$ cat src/rtl/alu_pkg.sv
// Shared select codes and FSM encoding for the ALU control decoder and the EX-stage executor.
package alu_pkg;

  localparam int unsigned SEL_W = 4;

  localparam logic [SEL_W-1:0] SEL_AND = 4'b0000;
  localparam logic [SEL_W-1:0] SEL_OR  = 4'b0001;
  localparam logic [SEL_W-1:0] SEL_ADD = 4'b0010;
  localparam logic [SEL_W-1:0] SEL_MUL = 4'b0011;
  localparam logic [SEL_W-1:0] SEL_DIV = 4'b0100;
  localparam logic [SEL_W-1:0] SEL_SUB = 4'b0110;
  localparam logic [SEL_W-1:0] SEL_SLT = 4'b0111;
  localparam logic [SEL_W-1:0] SEL_NOP = 4'b1000;

  typedef enum logic [1:0] {
    ST_IDLE = 2'd0,
    ST_MUL  = 2'd1,
    ST_DIV  = 2'd2,
    ST_FIN  = 2'd3
  } state_t;

endpackage

$ cat src/rtl/alu_seq_exec_if.sv
// Request/response bundle between the EX-stage controller (master) and the executor (slave).
interface alu_seq_exec_if #(
  parameter int unsigned WIDTH = 32
);
  import alu_pkg::*;

  logic             start;
  logic [SEL_W-1:0] sel;
  logic [WIDTH-1:0] a;
  logic [WIDTH-1:0] b;
  logic             busy;
  logic             done;
  logic [WIDTH-1:0] result;
  logic [WIDTH-1:0] hi;
  logic             zero;

  modport master (
    output start, sel, a, b,
    input  busy, done, result, hi, zero
  );

  modport slave (
    input  start, sel, a, b,
    output busy, done, result, hi, zero
  );

endinterface

$ cat src/rtl/alu_iter_muldiv.sv
// Iterative radix-2 unsigned multiplier / restoring divider sharing one shift register pair and adder.
module alu_iter_muldiv #(
  parameter int unsigned WIDTH = 32,
  parameter int unsigned CNT_W = $clog2(WIDTH) + 1
) (
  input  logic             clk,
  input  logic             rst,
  input  logic             load,
  input  logic             op_div,
  input  logic [WIDTH-1:0] a,
  input  logic [WIDTH-1:0] b,
  output logic             last_c,
  output logic [WIDTH-1:0] lo_c,
  output logic [WIDTH-1:0] hi_c
);

  localparam int unsigned SW = WIDTH + 2;

  logic [WIDTH-1:0] hi_q;
  logic [WIDTH-1:0] lo_q;
  logic [WIDTH-1:0] opnd_q;
  logic [CNT_W-1:0] cnt_q;
  logic             div_q;

  logic [WIDTH:0]   base;
  logic [WIDTH:0]   addend;
  logic [SW-1:0]    sum;
  logic             ge;
  logic [WIDTH-1:0] hi_n;
  logic [WIDTH-1:0] lo_n;

  // One adder: acc + (multiplier lsb ? multiplicand : 0) for MUL, {rem,next dividend bit} - divisor for DIV
  always_comb begin
    base   = {1'b0, hi_q};
    addend = lo_q[0] ? {1'b0, opnd_q} : '0;
    if (div_q) begin
      base   = {hi_q, lo_q[WIDTH-1]};
      addend = ~{1'b0, opnd_q};
    end
    sum = {1'b0, base} + {1'b0, addend} + SW'(div_q);
    ge  = sum[SW-1];

    if (div_q) begin
      hi_n = ge ? sum[WIDTH-1:0] : base[WIDTH-1:0];
      lo_n = {lo_q[WIDTH-2:0], ge};
    end else begin
      hi_n = sum[WIDTH:1];
      lo_n = {sum[0], lo_q[WIDTH-1:1]};
    end

    last_c = (cnt_q == CNT_W'(1));
    lo_c   = lo_n;
    hi_c   = hi_n;
  end

  always_ff @(posedge clk or posedge rst) begin
    if (rst) begin
      hi_q   <= '0;
      lo_q   <= '0;
      opnd_q <= '0;
      cnt_q  <= '0;
      div_q  <= 1'b0;
    end else if (load) begin
      hi_q   <= '0;
      lo_q   <= a;
      opnd_q <= b;
      cnt_q  <= CNT_W'(WIDTH);
      div_q  <= op_div;
    end else if (cnt_q != '0) begin
      hi_q  <= hi_n;
      lo_q  <= lo_n;
      cnt_q <= cnt_q - CNT_W'(1);
    end
  end

endmodule

$ cat src/rtl/alu_seq_exec.sv
// EX-stage executor: single-cycle logic/arith ops in place, MUL/DIV delegated to the iterative engine.
module alu_seq_exec
  import alu_pkg::*;
#(
  parameter int unsigned WIDTH = 32,
  parameter int unsigned CNT_W = $clog2(WIDTH) + 1
) (
  input  logic            clk,
  input  logic            rst,
  alu_seq_exec_if.slave   bus
);

  state_t           state_q, state_d;
  logic             busy_q, busy_d;
  logic             done_q, done_d;
  logic             zero_q, zero_d;
  logic [WIDTH-1:0] result_q, result_d;
  logic [WIDTH-1:0] hi_q, hi_d;

  logic             load_c;
  logic             op_div_c;
  logic             last_c;
  logic [WIDTH-1:0] it_lo_c;
  logic [WIDTH-1:0] it_hi_c;
  logic [WIDTH-1:0] alu_c;
  logic             slt_c;

  alu_iter_muldiv #(
    .WIDTH (WIDTH),
    .CNT_W (CNT_W)
  ) u_iter (
    .clk    (clk),
    .rst    (rst),
    .load   (load_c),
    .op_div (op_div_c),
    .a      (bus.a),
    .b      (bus.b),
    .last_c (last_c),
    .lo_c   (it_lo_c),
    .hi_c   (it_hi_c)
  );

  // Single-cycle ops; unlisted codes fall through to ADD
  always_comb begin
    slt_c = ($signed(bus.a) < $signed(bus.b));
    case (bus.sel)
      SEL_AND: alu_c = bus.a & bus.b;
      SEL_OR:  alu_c = bus.a | bus.b;
      SEL_SUB: alu_c = bus.a - bus.b;
      SEL_SLT: alu_c = {{(WIDTH-1){1'b0}}, slt_c};
      SEL_NOP: alu_c = '0;
      default: alu_c = bus.a + bus.b;
    endcase
  end

  always_comb begin
    state_d  = state_q;
    busy_d   = busy_q;
    done_d   = 1'b0;
    result_d = result_q;
    hi_d     = hi_q;
    load_c   = 1'b0;
    op_div_c = (bus.sel == SEL_DIV);

    case (state_q)
      ST_IDLE: begin
        if (bus.start) begin
          if (bus.sel == SEL_MUL) begin
            load_c  = 1'b1;
            busy_d  = 1'b1;
            state_d = ST_MUL;
          end else if (op_div_c && (bus.b == '0)) begin
            result_d = '1;
            hi_d     = bus.a;
            done_d   = 1'b1;
          end else if (op_div_c) begin
            load_c  = 1'b1;
            busy_d  = 1'b1;
            state_d = ST_DIV;
          end else begin
            result_d = alu_c;
            hi_d     = '0;
            done_d   = 1'b1;
          end
        end
      end
      ST_MUL, ST_DIV: begin
        if (last_c) begin
          result_d = it_lo_c;
          hi_d     = it_hi_c;
          done_d   = 1'b1;
          busy_d   = 1'b0;
          state_d  = ST_FIN;
        end
      end
      ST_FIN: begin
        state_d = ST_IDLE;
      end
      default: begin
        state_d = ST_IDLE;
      end
    endcase

    zero_d = (result_d == '0);
  end

  always_ff @(posedge clk or posedge rst) begin
    if (rst) begin
      state_q  <= ST_IDLE;
      busy_q   <= 1'b0;
      done_q   <= 1'b0;
      zero_q   <= 1'b1;
      result_q <= '0;
      hi_q     <= '0;
    end else begin
      state_q  <= state_d;
      busy_q   <= busy_d;
      done_q   <= done_d;
      zero_q   <= zero_d;
      result_q <= result_d;
      hi_q     <= hi_d;
    end
  end

  assign bus.busy   = busy_q;
  assign bus.done   = done_q;
  assign bus.zero   = zero_q;
  assign bus.result = result_q;
  assign bus.hi     = hi_q;

endmodule

$ cat src/flat_wrapper.sv
// flat-port wrapper written by rule: the top's interface ports become plain ports
module alu_seq_exec_flat import alu_pkg::*;
#(
  parameter int unsigned WIDTH = 32,
  parameter int unsigned CNT_W = $clog2(WIDTH) + 1
)
  (clk, rst, bus_start, bus_sel, bus_a, bus_b, bus_busy, bus_done, bus_result, bus_hi, bus_zero);
  alu_seq_exec_if #(.WIDTH(WIDTH)) bus_i ();
  input  logic clk;
  input  logic rst;
  input wire logic [$bits(bus_i.start)-1:0] bus_start;
  input wire logic [$bits(bus_i.sel)-1:0] bus_sel;
  input wire logic [$bits(bus_i.a)-1:0] bus_a;
  input wire logic [$bits(bus_i.b)-1:0] bus_b;
  output wire logic [$bits(bus_i.busy)-1:0] bus_busy;
  output wire logic [$bits(bus_i.done)-1:0] bus_done;
  output wire logic [$bits(bus_i.result)-1:0] bus_result;
  output wire logic [$bits(bus_i.hi)-1:0] bus_hi;
  output wire logic [$bits(bus_i.zero)-1:0] bus_zero;
  assign bus_i.start = bus_start;
  assign bus_i.sel = bus_sel;
  assign bus_i.a = bus_a;
  assign bus_i.b = bus_b;
  assign bus_busy = bus_i.busy;
  assign bus_done = bus_i.done;
  assign bus_result = bus_i.result;
  assign bus_hi = bus_i.hi;
  assign bus_zero = bus_i.zero;
  alu_seq_exec #(.WIDTH(WIDTH), .CNT_W(CNT_W)) u_core (.clk(clk), .rst(rst), .bus(bus_i));
endmodule
$ cat config.mk
export PLATFORM = asap7
export DESIGN_NAME = alu_seq_exec_flat
export DESIGN_NICKNAME = d
export VERILOG_FILES = /design/src/rtl/alu_pkg.sv /design/src/rtl/alu_seq_exec_if.sv /design/src/rtl/alu_iter_muldiv.sv /design/src/rtl/alu_seq_exec.sv /design/src/flat_wrapper.sv
export SDC_FILE = /design/constraint.sdc
export NUM_CORES = 1
export LEC_CHECK = 0
export BUFFER_PORTS_ARGS = -buffer_cell BUFx2_ASAP7_75t_R
export CORE_MARGIN = 1
export CORE_UTILIZATION = 40
export CORNER = BC
export DETAILED_ROUTE_END_ITERATION = 10
export PLACE_DENSITY = 0.64
export SYNTH_ARGS = -nofsm -noshare
export SYNTH_HDL_FRONTEND = slang
export SYNTH_HIERARCHICAL = 1
export SYNTH_MINIMUM_KEEP_SIZE = 0
export SYNTH_SLANG_ARGS = --single-unit
export TNS_END_PERCENT = 30
$ cat constraint.sdc
# times in ps, capacitances in fF
create_clock -name clk -period 540 [get_ports clk]
set_input_delay 27 -clock clk [delete_from_list [all_inputs] [get_ports clk]]
set_output_delay 27 -clock clk [all_outputs]
set_load 3 [all_outputs]
== Yosys cells after proc, flatten, opt, wreduce, memory -nomap -nowiden ==
Cells that the tools add are included.

* Output and inout port bits: 67
* Logic and storage cells: 96
* Flip-flop bits (word level): 172
* Input port bits: 71

* Bitwise gates (word level): 3
* Muxes and demuxes: 48
* Equality and inequality tests: 16
* Add/subtract/negate cells: 5
* Reduce and logical (&&, ||, !) cells: 12
* $lt $le $gt $ge: 1

{| class="wikitable"
|+ Operator list
! operator !! number
|-
| $mux 32 || 18
|-
| $pmux 32 s5 || 1
|-
| $pmux 32 s2 || 2
|-
| $mux 33 || 2
|-
| $logic_not 32->1 || 2
|-
| $add 33x33->34 || 1
|-
| $add 34x1->34 || 1
|-
| $not 32->33 || 1
|-
| $add 32x32->32 || 1
|-
| $and 32x32->32 || 1
|-
| $lt 32x32->1 || 1
|-
| $or 32x32->32 || 1
|-
| $sub 32x32->32 || 1
|-
| $mux 1 || 15
|-
| $eq 4x3->1 const B || 3
|-
| $mux 6 || 2
|-
| $mux 2 || 5
|-
| $reduce_and 5->1 || 2
|-
| $ne 3x2->1 const B || 3
|-
| $eq 6x1->1 const B || 1
|-
| $pmux 2 s3 || 1
|-
| $reduce_bool 6->1 || 1
|-
| $sub 6x1->6 const B || 1
|-
| $eq 2x2->1 const B || 2
|-
| 13 further kinds || 16
|}

== Depth between registers and ports, before layout ==
Gate-level depths: netlist (run 1).

* Word-level depth: 8
* Gate-level depth with buffers: 20
* Mapped depth without buffers: 18

== By module ==
The synthesis (run 1) kept the hierarchy.

{| class="wikitable"
|+ By module, submodules not included
! module !! times used !! area an instance (µm²) !! cells each !! seq. area each (µm²)
|-
| alu_iter_muldiv || 1 || 161.036 || 1366 || 39.045
|-
| alu_seq_exec || 1 || 149.197 || 1268 || 26.157
|}

== Worst setup path after synthesis (run 1) ==
OpenSTA, ideal clock, no wires.

* Path kind: reg2reg
* Start point: register u_core.u_iter.div_q
* End point: register u_core.zero_q (netlist: u_core/bus.zero)
* Path slack: 98.7 ps
* Buffers on the path: 4
* Cell stages (with the launch flop): 20
* Data arrival time: 426.4 ps
* Required time: 525.1 ps
* Clock period less this slack: 441.3 ps
* Setup time: 14.9 ps
* Path through: DFFASRHQNx1 BUFx6f INVx3 BUFx3 BUFx2 OA211x2 OA21x2 OAI21x1 AND2x2 OA222x2 OAI21x1 BUFx3 AO21x1 AO32x1 AOI21x1 AND5x1 AND5x1 AND4x1 AND4x1 AND4x2

* Word-level cells in the longest chain between the ends: 7
* Elaborated cells between the ends (all ways): 8
* Classes of those cells: add/sub (2); mux (5); reduce/logical (1)

{| class="wikitable"
|+ RTL lines
! element !! RTL line !! text
|-
| from (decl) || alu_iter_muldiv.sv:23 || <nowiki>logic div_q;</nowiki>
|-
| from (signal assigned) || alu_iter_muldiv.sv:68 || <nowiki>div_q <= op_div;</nowiki>
|-
| $mux 33 || alu_iter_muldiv.sv:36 || <nowiki>if (div_q) begin</nowiki>
|-
| $add 33x33->34 || alu_iter_muldiv.sv:40 || <nowiki>sum = {1'b0, base} + {1'b0, addend} + SW'(div_q);</nowiki>
|-
| $add 34x1->34 || alu_iter_muldiv.sv:40 ||
|-
| $mux 32 * || alu_iter_muldiv.sv:43 || <nowiki>if (div_q) begin</nowiki>
|-
| via u_core.it_lo_c[0] || alu_seq_exec.sv:23 || <nowiki>logic [WIDTH-1:0] it_lo_c;</nowiki>
|-
| $mux 32 * || alu_seq_exec.sv:88 || <nowiki>if (last_c) begin</nowiki>
|-
| $pmux 32 s2 * || alu_seq_exec.sv:65 || <nowiki>case (state_q)</nowiki>
|-
| $logic_not 32->1 * || alu_seq_exec.sv:104 || <nowiki>zero_d = (result_d == '0);</nowiki>
|-
| via u_core.zero_d || alu_seq_exec.sv:16 || <nowiki>logic zero_q, zero_d;</nowiki>
|-
| to (signal assigned) || alu_seq_exec.sv:119 || <nowiki>zero_q <= zero_d;</nowiki>
|-
| to (decl) || alu_seq_exec.sv:16 ||
|}

The timed path passes the listed nets; every way through them passes the cells marked *.
A chain may end at the register's enable or synchronous reset.

== Worst setup path in the final report (run 1) ==
Same ends and word-level chain as after synthesis.

==> results.md, run 1 <==
* First-pass GRT wire length at 13800 um
* ANT cells at 0
* Final min period at 524 ps
* Synth Register Bits at 172
* Largest net degree at the start of global routing at 135
* WP data arrival at 571 ps
* Final HPWL DP at 7270 um
* Startpoint Class: flop
* Die X at 29.8 um
* Top cells by area, synth: DFFASRHQNx1, AO21x1, AND2x2
* R2R Path Start: u_core/u_iter/div_q
* Wirelength per Cell at 3.13 um
* WL M2 at 3340 um
* M4 wire len at 1090 um
* Inst Count DP at 2998
* Clock transition at path regs at 12 ps
* Sequential-to-total area share from yosys stat at 21.0%
* Final Cycle Share at 97.0%
* Initial Util at 40.5%
* Die Ht at 29.8 um
* Slew Limit Fails at 0
* Count of final hold-check violations at 0
* PwrDens at 21000 nW/um2
* Vias per cell at 8.77
* Outcome: finished clean
* Drt pass-1 iters at 4
* Global route overflow at 0
* Mapped cell area at 310 um2
* Worst VDD drop at 5.86 mV
* Highest-count cells in the layout ignoring fill and taps: AO21x1, AND2x2, INVx1
* Unrepaired setup endpoints after global routing: no
* Gpl congestion at 0.630
* Final setup fails at 0
* Nets at 2892
* Crit end category: flop
* Critical Path RT at 588 ps
* Area growth syn-to-layout at 6.76%
* Initial DRC Count at 746
* Worst Tran Pin Value at 249 ps
* Post-route ant nets at 0
* Max-Cap Viols at 0
* Synth cell types at 53
* Setup TNS at 0 ps
* Post-Syn Instances at 2634
* Critical path class: reg -> reg
* IO Pins at 138
* Busiest grt layer: M2
* Core area at 766 um2
* Top achievable clock speed at 1.91 GHz
* Worst Setup SP: u_core/u_iter/div_q
* CTS root buffer: BUFx8
* M3 usage at 26.9%
* Relative slew slack at 22.3%
* Drt drc at 0
* Clock sink total at 172
* DIE AREA at 891 um2
* Most common cell after layout, fill and taps aside: AO21x1
* Average size of a mapped cell at 0.118 um2
* DP Worst Slack at 32.5 ps
* LEAKAGE at 195 nW
* Post-synth ARST share at 100%
* HP Class: in -> async
* H-Tree Depth at 4
* Ys flop type: DFFASRHQNx1
* CTS tree: built
* Length of routed M3 wiring at 4920 um
* Vias at 27036
* GR Util All Layers at 12.5%
* CP max FO at 51
* Vias in the first global route at 23388
* Setup ws final at 16.2 ps
* IO Port Bufs at 137
* CTS buffer count at 17
* Worst Skew at 6.67 ps
* Cell Rows at 102
* Max Buffers Root-to-Sink at 2
* Non-Filler Instances at 3083
* Share of the synthesized area in the top cell type at 21.0%
* Leading area contributor after synthesis: DFFASRHQNx1
* M4 GRT Util at 2.79%
* Worst-Skew Late Latency at 64 ps
* Synth warnings at 34
* DRT Wirelength at 9640 um
* Layout cell share with drive strength beyond 1 at 36.0%
* Grt M2 use at 28.1%
## flip-flops by register name (all words and copies together) (netlist names)
name                  flops
u_core/bus.busy           1
u_core/bus.done           1
u_core/bus.hi            32
u_core/bus.result        32
u_core/bus.zero           1
u_core/state_q            2
u_core/u_iter/cnt_q       6
u_core/u_iter/div_q       1
u_core/u_iter/hi_q       32
u_core/u_iter/lo_q       32
u_core/u_iter/opnd_q     32
## area by class of cell
class / instances / area (um2)
Clock buffer: 18 / 5.48
Clock inverter: 11 / 1.47
Fill cell: 3951 / 435
Inverter: 227 / 10.1
Multi-Input combinational cell: 2004 / 216
Sequential cell: 172 / 65.2
Tap cell: 256 / 7.46
Tie cell: 172 / 7.52
Timing Repair Buffer: 223 / 17.6
## critical path, cell delays in order (launching register included)
cell and delay, ps:
DFFASRHQNx1 61, BUFx3 22, INVx4 24, BUFx3 37, AO21x1 22, OA211x2 28, AND3x1 14, INVx1 13
OA211x2 22, OA222x2 29, OAI21x1 14, AO21x1 21, AO32x1 24, AOI21x1 12, AND5x1 33, AND5x1 33
AND4x1 27, AND4x1 23, AND4x2 25
## path summary, 6_finish.rpt
kind	to	slack, ps	depth (start not counted)
worst max-delay path	u_core/bus.zero	16	18
worst min-delay path	u_core/bus.hi[25]	3	4
worst max register to register	u_core/bus.zero	16	18
worst min register to register	u_core/u_iter/hi_q[1]	45	1
max in group asynchronous	u_core/bus.hi[8]	427	5
min in group clk	u_core/u_iter/lo_q[21]	3	3
## kinds of logic (layout without fill, tap and decap cells)
group / after synthesis / count (layout) / share of synthesized area [%]
other cells: 2 / 172 / 0.0282
buf+inv: 456 / 479 / 9.30
flops: 172 / 172 / 21.0
simple gates: 893 / 893 / 26.3
compound gates: 904 / 904 / 33.1
fa+ha+maj: 62 / 62 / 2.72
xor+xnor: 145 / 145 / 7.53
## synthesized netlist by cell type (13+ instances only)
library cell  number
BUFx3             24
AO221x1           78
AO21x1           324
OR2x2             42
NAND2x1          176
AND4x1            34
OR4x1             38
XNOR2x2           99
INVx1            223
AO32x1            49
BUFx6f            15
XOR2x2            39
MAJx2             58
NAND3x1           19
AND2x2           253
BUFx2            181
AOI21x1           75
NOR2x1           101
OA211x2           64
AOI22x1           18
DFFASRHQNx1      172
AOI211x1          15
OR3x1            105
OAI21x1           53
AND3x1            99
AOI221x1          13
OA21x2           152
## power breakdown
part,internal [mW],switching [mW]
sequential,0.891,0.359
clock,0.307,0.233
combinational,2.52,2.63
total,3.72,3.23
## routing by layer
metal  part of all wire [%]  vias up
M7                     0.18        -
M6                     0.11        6
M5                      2.8       10
M4                       11      258
M3                       51     2173
M2                       35    15120
M1                        -     9469
## per-stage QoR
stage               hold slack [ps]  utilization (%)  cell area, um2  total power [mW]
floorplan                      29.3                -             318              5.74
global route                   1.23             43.2             331              7.15
global placement               44.4             41.7             320              6.27
CTS                           0.119             43.1             330              6.87
finish                         2.68             43.2             331              6.95
detailed placement             44.3             41.7             320              6.31
## repair_timing
item | 4_1_cts | 5_1_grt
hold buffers | 50 | 2
endpoints found under the hold margin | 75 | 2
setup buffers | 0 | 3
gates resized for setup | 0 | 3
endpoints found under the setup margin | 0 | 64
Note: power is estimated with default switching activity, not from simulation.
==> run 2: changes to the inputs <==
--- a/config.mk
+++ b/config.mk
@@ -11,9 +11,8 @@
 export CORNER = BC
 export DETAILED_ROUTE_END_ITERATION = 10
 export PLACE_DENSITY = 0.64
+export SKIP_CTS_REPAIR_TIMING = 1
 export SYNTH_ARGS = -nofsm -noshare
 export SYNTH_HDL_FRONTEND = slang
-export SYNTH_HIERARCHICAL = 1
-export SYNTH_MINIMUM_KEEP_SIZE = 0
 export SYNTH_SLANG_ARGS = --single-unit
 export TNS_END_PERCENT = 30
==> results.md, run 2 <==
* Count of final hold-check violations at 0 (unchanged)
* Area occupied by registers at 65.2 um2 (unchanged)
* Area growth syn-to-layout at 7.54%
* Synth warnings at 1 (-97%)
* Hold Path Stages at 4
* Post-synth ARST share at 100% (unchanged)
* Leading area contributor after synthesis: DFFASRHQNx1
* Footprint of the multi-input gates at 205 um2 (-5.4%)
* Synth cell types at 55 (+3.8%)
* Length of routed M3 wiring at 4220 um (-14%)
* Critical Path RT at 586 ps (about the same)
* Slew Limit Fails at 0 (unchanged)
* Top achievable clock speed at 1.89 GHz (-1.2%)
* Core area at 735 um2 (-4.1%)
* Die X at 29.3 um (-2.0%)
* Simple-gate share of the synthesized area at 23.9% (-2.4 points)
* Largest net degree at the start of global routing at 71 (-47%)
* Clock sink total at 172 (unchanged)
* Vias at 25169 (-6.9%)
* GR Util All Layers at 11.5% (-1.0 points)
* PwrDens at 19000 nW/um2 (-9.5%)
* Startpoint Class: flop
* Nets at 2773 (-4.1%)
* Die Ht at 29.3 um (-2.0%)
* Unrepaired setup endpoints after global routing: no
* Post-route ant nets at 0 (unchanged)
* XOR/XNOR share of the synthesized area at 6.50% (-1.0 points)
* Final setup fails at 0 (unchanged)
* CTS tree: built
* FF-to-FF path depth at 13 (-5)
* Sequential-to-total area share from yosys stat at 21.9% (+0.92 points)
* M4 wire len at 935 um (-14%)
* CTS buffer count at 17 (unchanged)
* Average size of a mapped cell at 0.120 um2 (+1.6%)
* IO Pins at 138 (unchanged)
* Compound-Gate Fraction of Synth Area at 36.7% (+3.6 points)
* Vias in the first global route at 21721 (-7.1%)
* Top cells by area, synth: DFFASRHQNx1, AO21x1, OA21x2
* Setup TNS at 0 ps (unchanged)
* Worst-Skew Late Latency at 66 ps (+2 ps)
* IO Port Bufs at 137 (unchanged)
* Final HPWL DP at 6500 um (-11%)
* Final min period at 530 ps (+6.49 ps)
* Wirelength per Cell at 2.86 um (-8.6%)
* Critical path class: reg -> reg
* Worst Skew at 10.7 ps (+4.06 ps)
* Initial Util at 40.5% (-0.052 points)
* Ys flop type: DFFASRHQNx1
* Highest-count cells in the layout ignoring fill and taps: INVx1, AO21x1, AND2x2
* WP data arrival at 577 ps (+5 ps)
* Top-count cell post-synth: INVx1
* DRT Wirelength at 8470 um (-12%)
* First-pass GRT wire length at 12500 um (-9.4%)
* Max-Cap Viols at 0 (unchanged)
* Main combinational cell family by area after synthesis: compound AO/OA/AOI/OAI gates
* DIE AREA at 856 um2 (-3.9%)
* H-Tree Depth at 4 (unchanged)
* Synth Register Bits at 172 (unchanged)
* CP max FO at 64 (+25%)
* Gpl congestion at 0.588 (-6.8%)
* Drt pass-1 iters at 4 (unchanged)
* Share of the synthesized area in the top cell type at 21.9% (+0.92 points)
* Final Cycle Share at 98.2% (+1.2 points)
* Crit end category: flop
* WL M2 at 3130 um (-6.2%)
* Vias per cell at 8.49 (-3.1%)
* Layout cell share with drive strength beyond 1 at 39.9% (+3.8 points)
* Commonest cells post-synth: INVx1, AO21x1, AND2x2
* Max Buffers Root-to-Sink at 2 (unchanged)
* LEAKAGE at 186 nW (-4.6%)
* Worst Tran Pin Value at 256 ps (+7.16 ps)
* Global route overflow at 0 (unchanged)
* CTS root buffer: BUFx8
* Most common cell after layout, fill and taps aside: INVx1
* Pwr Total at 6.06 mW (-13%)
* ANT cells at 0 (unchanged)
* Clock transition at path regs at 15 ps (+3 ps)
* Drt drc at 0 (unchanged)
* Adder-Cell Fraction of Synth Area at 1.75% (-0.97 points)
* Relative slew slack at 20.1% (-2.2 points)
* Initial DRC Count at 652 (-13%)
* Mapped cell area at 297 um2 (-4.2%)
* Worst VDD drop at 5.95 mV (+1.5%)
* Filler cell count at 3796 (-3.9%)
* Cell Rows at 100 (-2.0%)
* HP Class: in -> reg
* Outcome: finished clean
* Util after Layout at 43.5% (+0.26 points)
* Post-Syn Instances at 2483 (-5.7%)
-- run 2: cell count changes in the layout (fill, tap and decap cells not counted), sizes merged, moves of 22 or more --
cell,delta
OA22,+25
OA21,+41
OR3,-58
OR2,+30
MAJ,-23
AO21,-79
AND2,-47
AO221,-22
OAI21,-27
INV,+30
OA211,+46
-- run 2: path summary, 6_finish.rpt --
kind | slack [ps] | start | to
min in group asynchronous | 6 | rst | u_core.state_q[1]
max reg2reg | 10 | u_core.u_iter.div_q | u_core.bus.hi[27]
min reg2reg | 45 | u_core.u_iter.cnt_q[5] | u_core.u_iter.cnt_q[5]
max | 10 | u_core.u_iter.div_q | u_core.bus.hi[27]
max in group asynchronous | 369 | rst | u_core.u_iter.opnd_q[16]
min | 1 | bus_b[13] | u_core.u_iter.opnd_q[13]
-- run 2: area by class of cell --
type / instances / share of cell area, %
multi-input combinational: 1859 / 64.0
sequential: 172 / 20.4
tie: 172 / 2.35
clock inverter: 12 / 0.337
tap: 251 / 2.29
inverter: 254 / 3.50
timing repair buffer: 223 / 5.32
clock buffer: 20 / 1.76
-- run 2: metal layers --
layer	global-route usage, %	share of wire [%]
M7	0	0
M6	0	0
M5	1.81	2.1
M4	2.14	11
M3	23.9	50
M2	27.9	37
-- run 2: power by group --
part,internal (mW),leakage [nW],switching [mW]
clock,0.311,6.43,0.224
sequential,0.871,20.1,0.302
combinational,2.25,160,2.10
total,3.44,186,2.63
-- run 2: cells by family (layout without fill, tap and decap cells) --
group / after synthesis / count (layout)
AOI/OAI and AO/OA: 918 / 918
and+or+nand+nor: 783 / 783
buffers and inverters: 451 / 509
DFF: 172 / 172
xor gates and xnor gates: 120 / 120
adders and majority gates: 38 / 38
other: 1 / 172
-- run 2: worst max-delay path, cell delays in order (launching register included) --
cell         delay, ps
DFFASRHQNx1         51
BUFx6f              26
BUFx6f              42
AND2x2              34
AO21x1              21
XNOR2x2             26
AND3x1              24
AND3x1              19
OA21x2              26
INVx1               39
NAND2x1             61
AO211x2             40
OA211x2             20
OA22x2              16
-- run 2: through the flow --
step / worst slack [ps] / hold slack [ps] / cell area (um2) / cells
finish: 9.75 / 1.36 / 320 / 2963
global route: 21.0 / 1.28 / 320 / 2963
CTS: 50.8 / -14.6 / 315 / 2905
detailed placement: 56.7 / 45.2 / 309 / 2873
global placement: 60.7 / 44.6 / 309 / 2873
floorplan: 67.0 / 29.9 / 305 / 2654
==> run 3: changes to the inputs <==
--- a/config.mk
+++ b/config.mk
@@ -6,9 +6,11 @@
 export NUM_CORES = 1
 export LEC_CHECK = 0
 export BUFFER_PORTS_ARGS = -buffer_cell BUFx2_ASAP7_75t_R
+export CORE_ASPECT_RATIO = 0.75
 export CORE_MARGIN = 1
 export CORE_UTILIZATION = 40
 export CORNER = BC
+export CTS_CLUSTER_DIAMETER = 8
 export DETAILED_ROUTE_END_ITERATION = 10
 export PLACE_DENSITY = 0.64
 export SKIP_CTS_REPAIR_TIMING = 1
==> results.md, run 3 (synthesis results as in run 2) <==
* Outcome: finished clean
* Register share of total power at 19.3% (about the same)
* Startpoint Class: flop
* Relative slew slack at 14.0% (-6.1 points)
* Cell Rows at 87 (-13%)
* Clock transition at path regs at 13 ps (-2 ps)
* PwrDens at 19100 nW/um2 (+0.52%)
* Non-Filler Instances at 2936 (-0.91%)
* Length of routed M3 wiring at 4080 um (-3.3%)
* Max Buffers Root-to-Sink at 2 (unchanged)
* R2R Setup Slk at 23 ps (+13 ps)
* Wirelength per Cell at 3.03 um (+5.9%)
* Final setup fails at 0 (unchanged)
* Most common cell after layout, fill and taps aside: INVx1
* Worst-Skew Late Latency at 67 ps (about the same)
* Final Cycle Share at 95.7% (-2.5 points)
* First-pass GRT wire length at 12800 um (+2.3%)
* Largest net degree at the start of global routing at 71 (unchanged)
* Initial DRC Count at 690 (+5.8%)
* Final min period at 517 ps (-13.3 ps)
* Setup ws final at 23.0 ps (+13.3 ps)
* H-Tree Depth at 4 (unchanged)
* Sw Share at 43.3% (about the same)
* Die X at 33.5 um (+14%)
* Die Ht at 25.6 um (-12%)
* Count of final hold-check violations at 0 (unchanged)
* Int Power at 3.46 mW (+0.63%)
* CTS buffer count at 17 (unchanged)
* Fin Hold WS at 0.376 ps (-0.988 ps)
* Clock network power share at 9.1% (+0.3 points)
* Logic pwr share at 71.6% (-0.2 points)
* Util after Layout at 43.4% (-0.15 points)
* Slew Limit Fails at 0 (unchanged)
* Vias at 25815 (+2.6%)
* Layout cell share with drive strength beyond 1 at 40.0% (+0.13 points)
* Placed cell area at 309 um2 (about the same)
* Nets at 2780 (+0.25%)
* Final HPWL DP at 6780 um (+4.3%)
* Unrepaired setup endpoints after global routing: no
* Post-route ant nets at 0 (unchanged)
* DP Worst Slack at 44.0 ps (-12.7 ps)
* NetSw at 2.64 mW (+0.64%)
* Inst Count DP at 2847 (-0.90%)
* Top achievable clock speed at 1.93 GHz (+2.6%)
* Filler cell count at 3744 (-1.4%)
* Pwr Total at 6.10 mW (+0.63%)
* Critical Path RT at 596 ps (+10 ps)
* IO Pins at 138 (unchanged)
* Highest-count cells in the layout ignoring fill and taps: INVx1, AO21x1, AND2x2
* HP Class: in -> reg
* CTS root buffer: BUFx8
* M4 wire len at 1290 um (+38%)
* Critical path class: reg -> reg
* CP max FO at 40 (-38%)
* Area growth syn-to-layout at 7.67%
* Drt pass-1 iters at 5 (+1)
* Worst VDD drop at 6.35 mV (+6.6%)
* WL M2 at 3410 um (+8.8%)
* Drt drc at 0 (unchanged)
* Vias per cell at 8.79 (+3.5%)
* GR Util All Layers at 12.0% (+0.52 points)
* Post-route cell area at 320 um2 (+0.11%)
* Clock sink total at 172 (unchanged)
* Vias in the first global route at 21498 (-1.0%)
* DIE AREA at 857 um2 (+0.13%)
* CTS tree: built
* Initial Util at 40.3% (-0.19 points)
* Worst Tran Pin Value at 275 ps (+19.6 ps)
* LEAKAGE at 188 nW (+0.63%)
* Max-Cap Viols at 0 (unchanged)
* DRT Wirelength at 8890 um (+5.0%)
* IO Port Bufs at 137 (unchanged)
* Setup TNS at 0 ps (unchanged)
* ANT cells at 0 (unchanged)
* Crit end category: flop
* Worst Skew at 14.5 ps (+3.77 ps)
* Global route overflow at 0 (unchanged)
* Core area at 738 um2 (+0.46%)
* WP data arrival at 573 ps (-3 ps)
* Gpl congestion at 0.614 (+4.4%)
## run 3: cell count changes in the layout (fill, tap and decap cells not counted)
| cell | change |
|---|---|
| BUFx12 | +2 |
| BUFx3 | +5 |
| BUFx6f | +2 |
| BUFx8 | -1 |
| CKINVDCx5p33 | +2 |
| INVx3 | -1 |
| INVx4 | -3 |
## run 3: final cells by class
type,instances,area [um2],share of cell area (%)
multi-input combinational,1859,205,64.0
sequential,172,65.2,20.4
timing repair buffer,230,17.7,5.54
inverter,254,11.2,3.49
tie,172,7.52,2.35
tap,218,6.36,1.99
clock buffer,21,5.92,1.85
clock inverter,10,1.39,0.433
## run 3: path summary, 6_finish.rpt
kind / start / endpoint / depth (start not counted)
setup / recovery: u_core.u_iter.div_q / u_core.u_iter.hi_q[5] / 15
hold / removal: bus_b[7] / u_core.u_iter.opnd_q[7] / 3
setup reg to reg: u_core.u_iter.div_q / u_core.u_iter.hi_q[5] / 15
hold reg to reg: u_core.u_iter.cnt_q[5] / u_core.u_iter.cnt_q[5] / 2
max in group asynchronous: rst / u_core.u_iter.hi_q[18] / 5
min in group asynchronous: rst / u_core.u_iter.opnd_q[14] / 4
## run 3: worst max-delay path, stage by stage (launching register included)
cell and delay, ps:
DFFASRHQNx1 49, BUFx3 30, BUFx3 38, AND2x4 36, AO32x1 29, AOI21x1 15
AO31x2 23, OR4x1 20, AO211x2 29, AND3x4 24, NOR3x2 12, OAI21x1 40
NAND2x1 46, OA211x2 42, OR3x1 20, OA211x2 26
## run 3: routing by layer
metal / part of all wire [%] / global-route usage [%] / vias to the layer above
M6: 0.045 / 0 / 2
M1: - / - / 9040
M3: 46 / 22.8 / 2249
M7: 0.034 / 0 / -
M4: 15 / 4.35 / 126
M2: 38 / 30.3 / 14390
M5: 1.1 / 1.19 / 8
## run 3: power groups by stage
stage	clock network [mW]	registers [mW]	logic, mW
floorplan	0	1.09	3.87
global placement	0	1.17	4.28
CTS	0.557	1.17	4.32
detailed placement	0	1.18	4.30
finish	0.556	1.17	4.37
global route	0.573	1.19	4.52
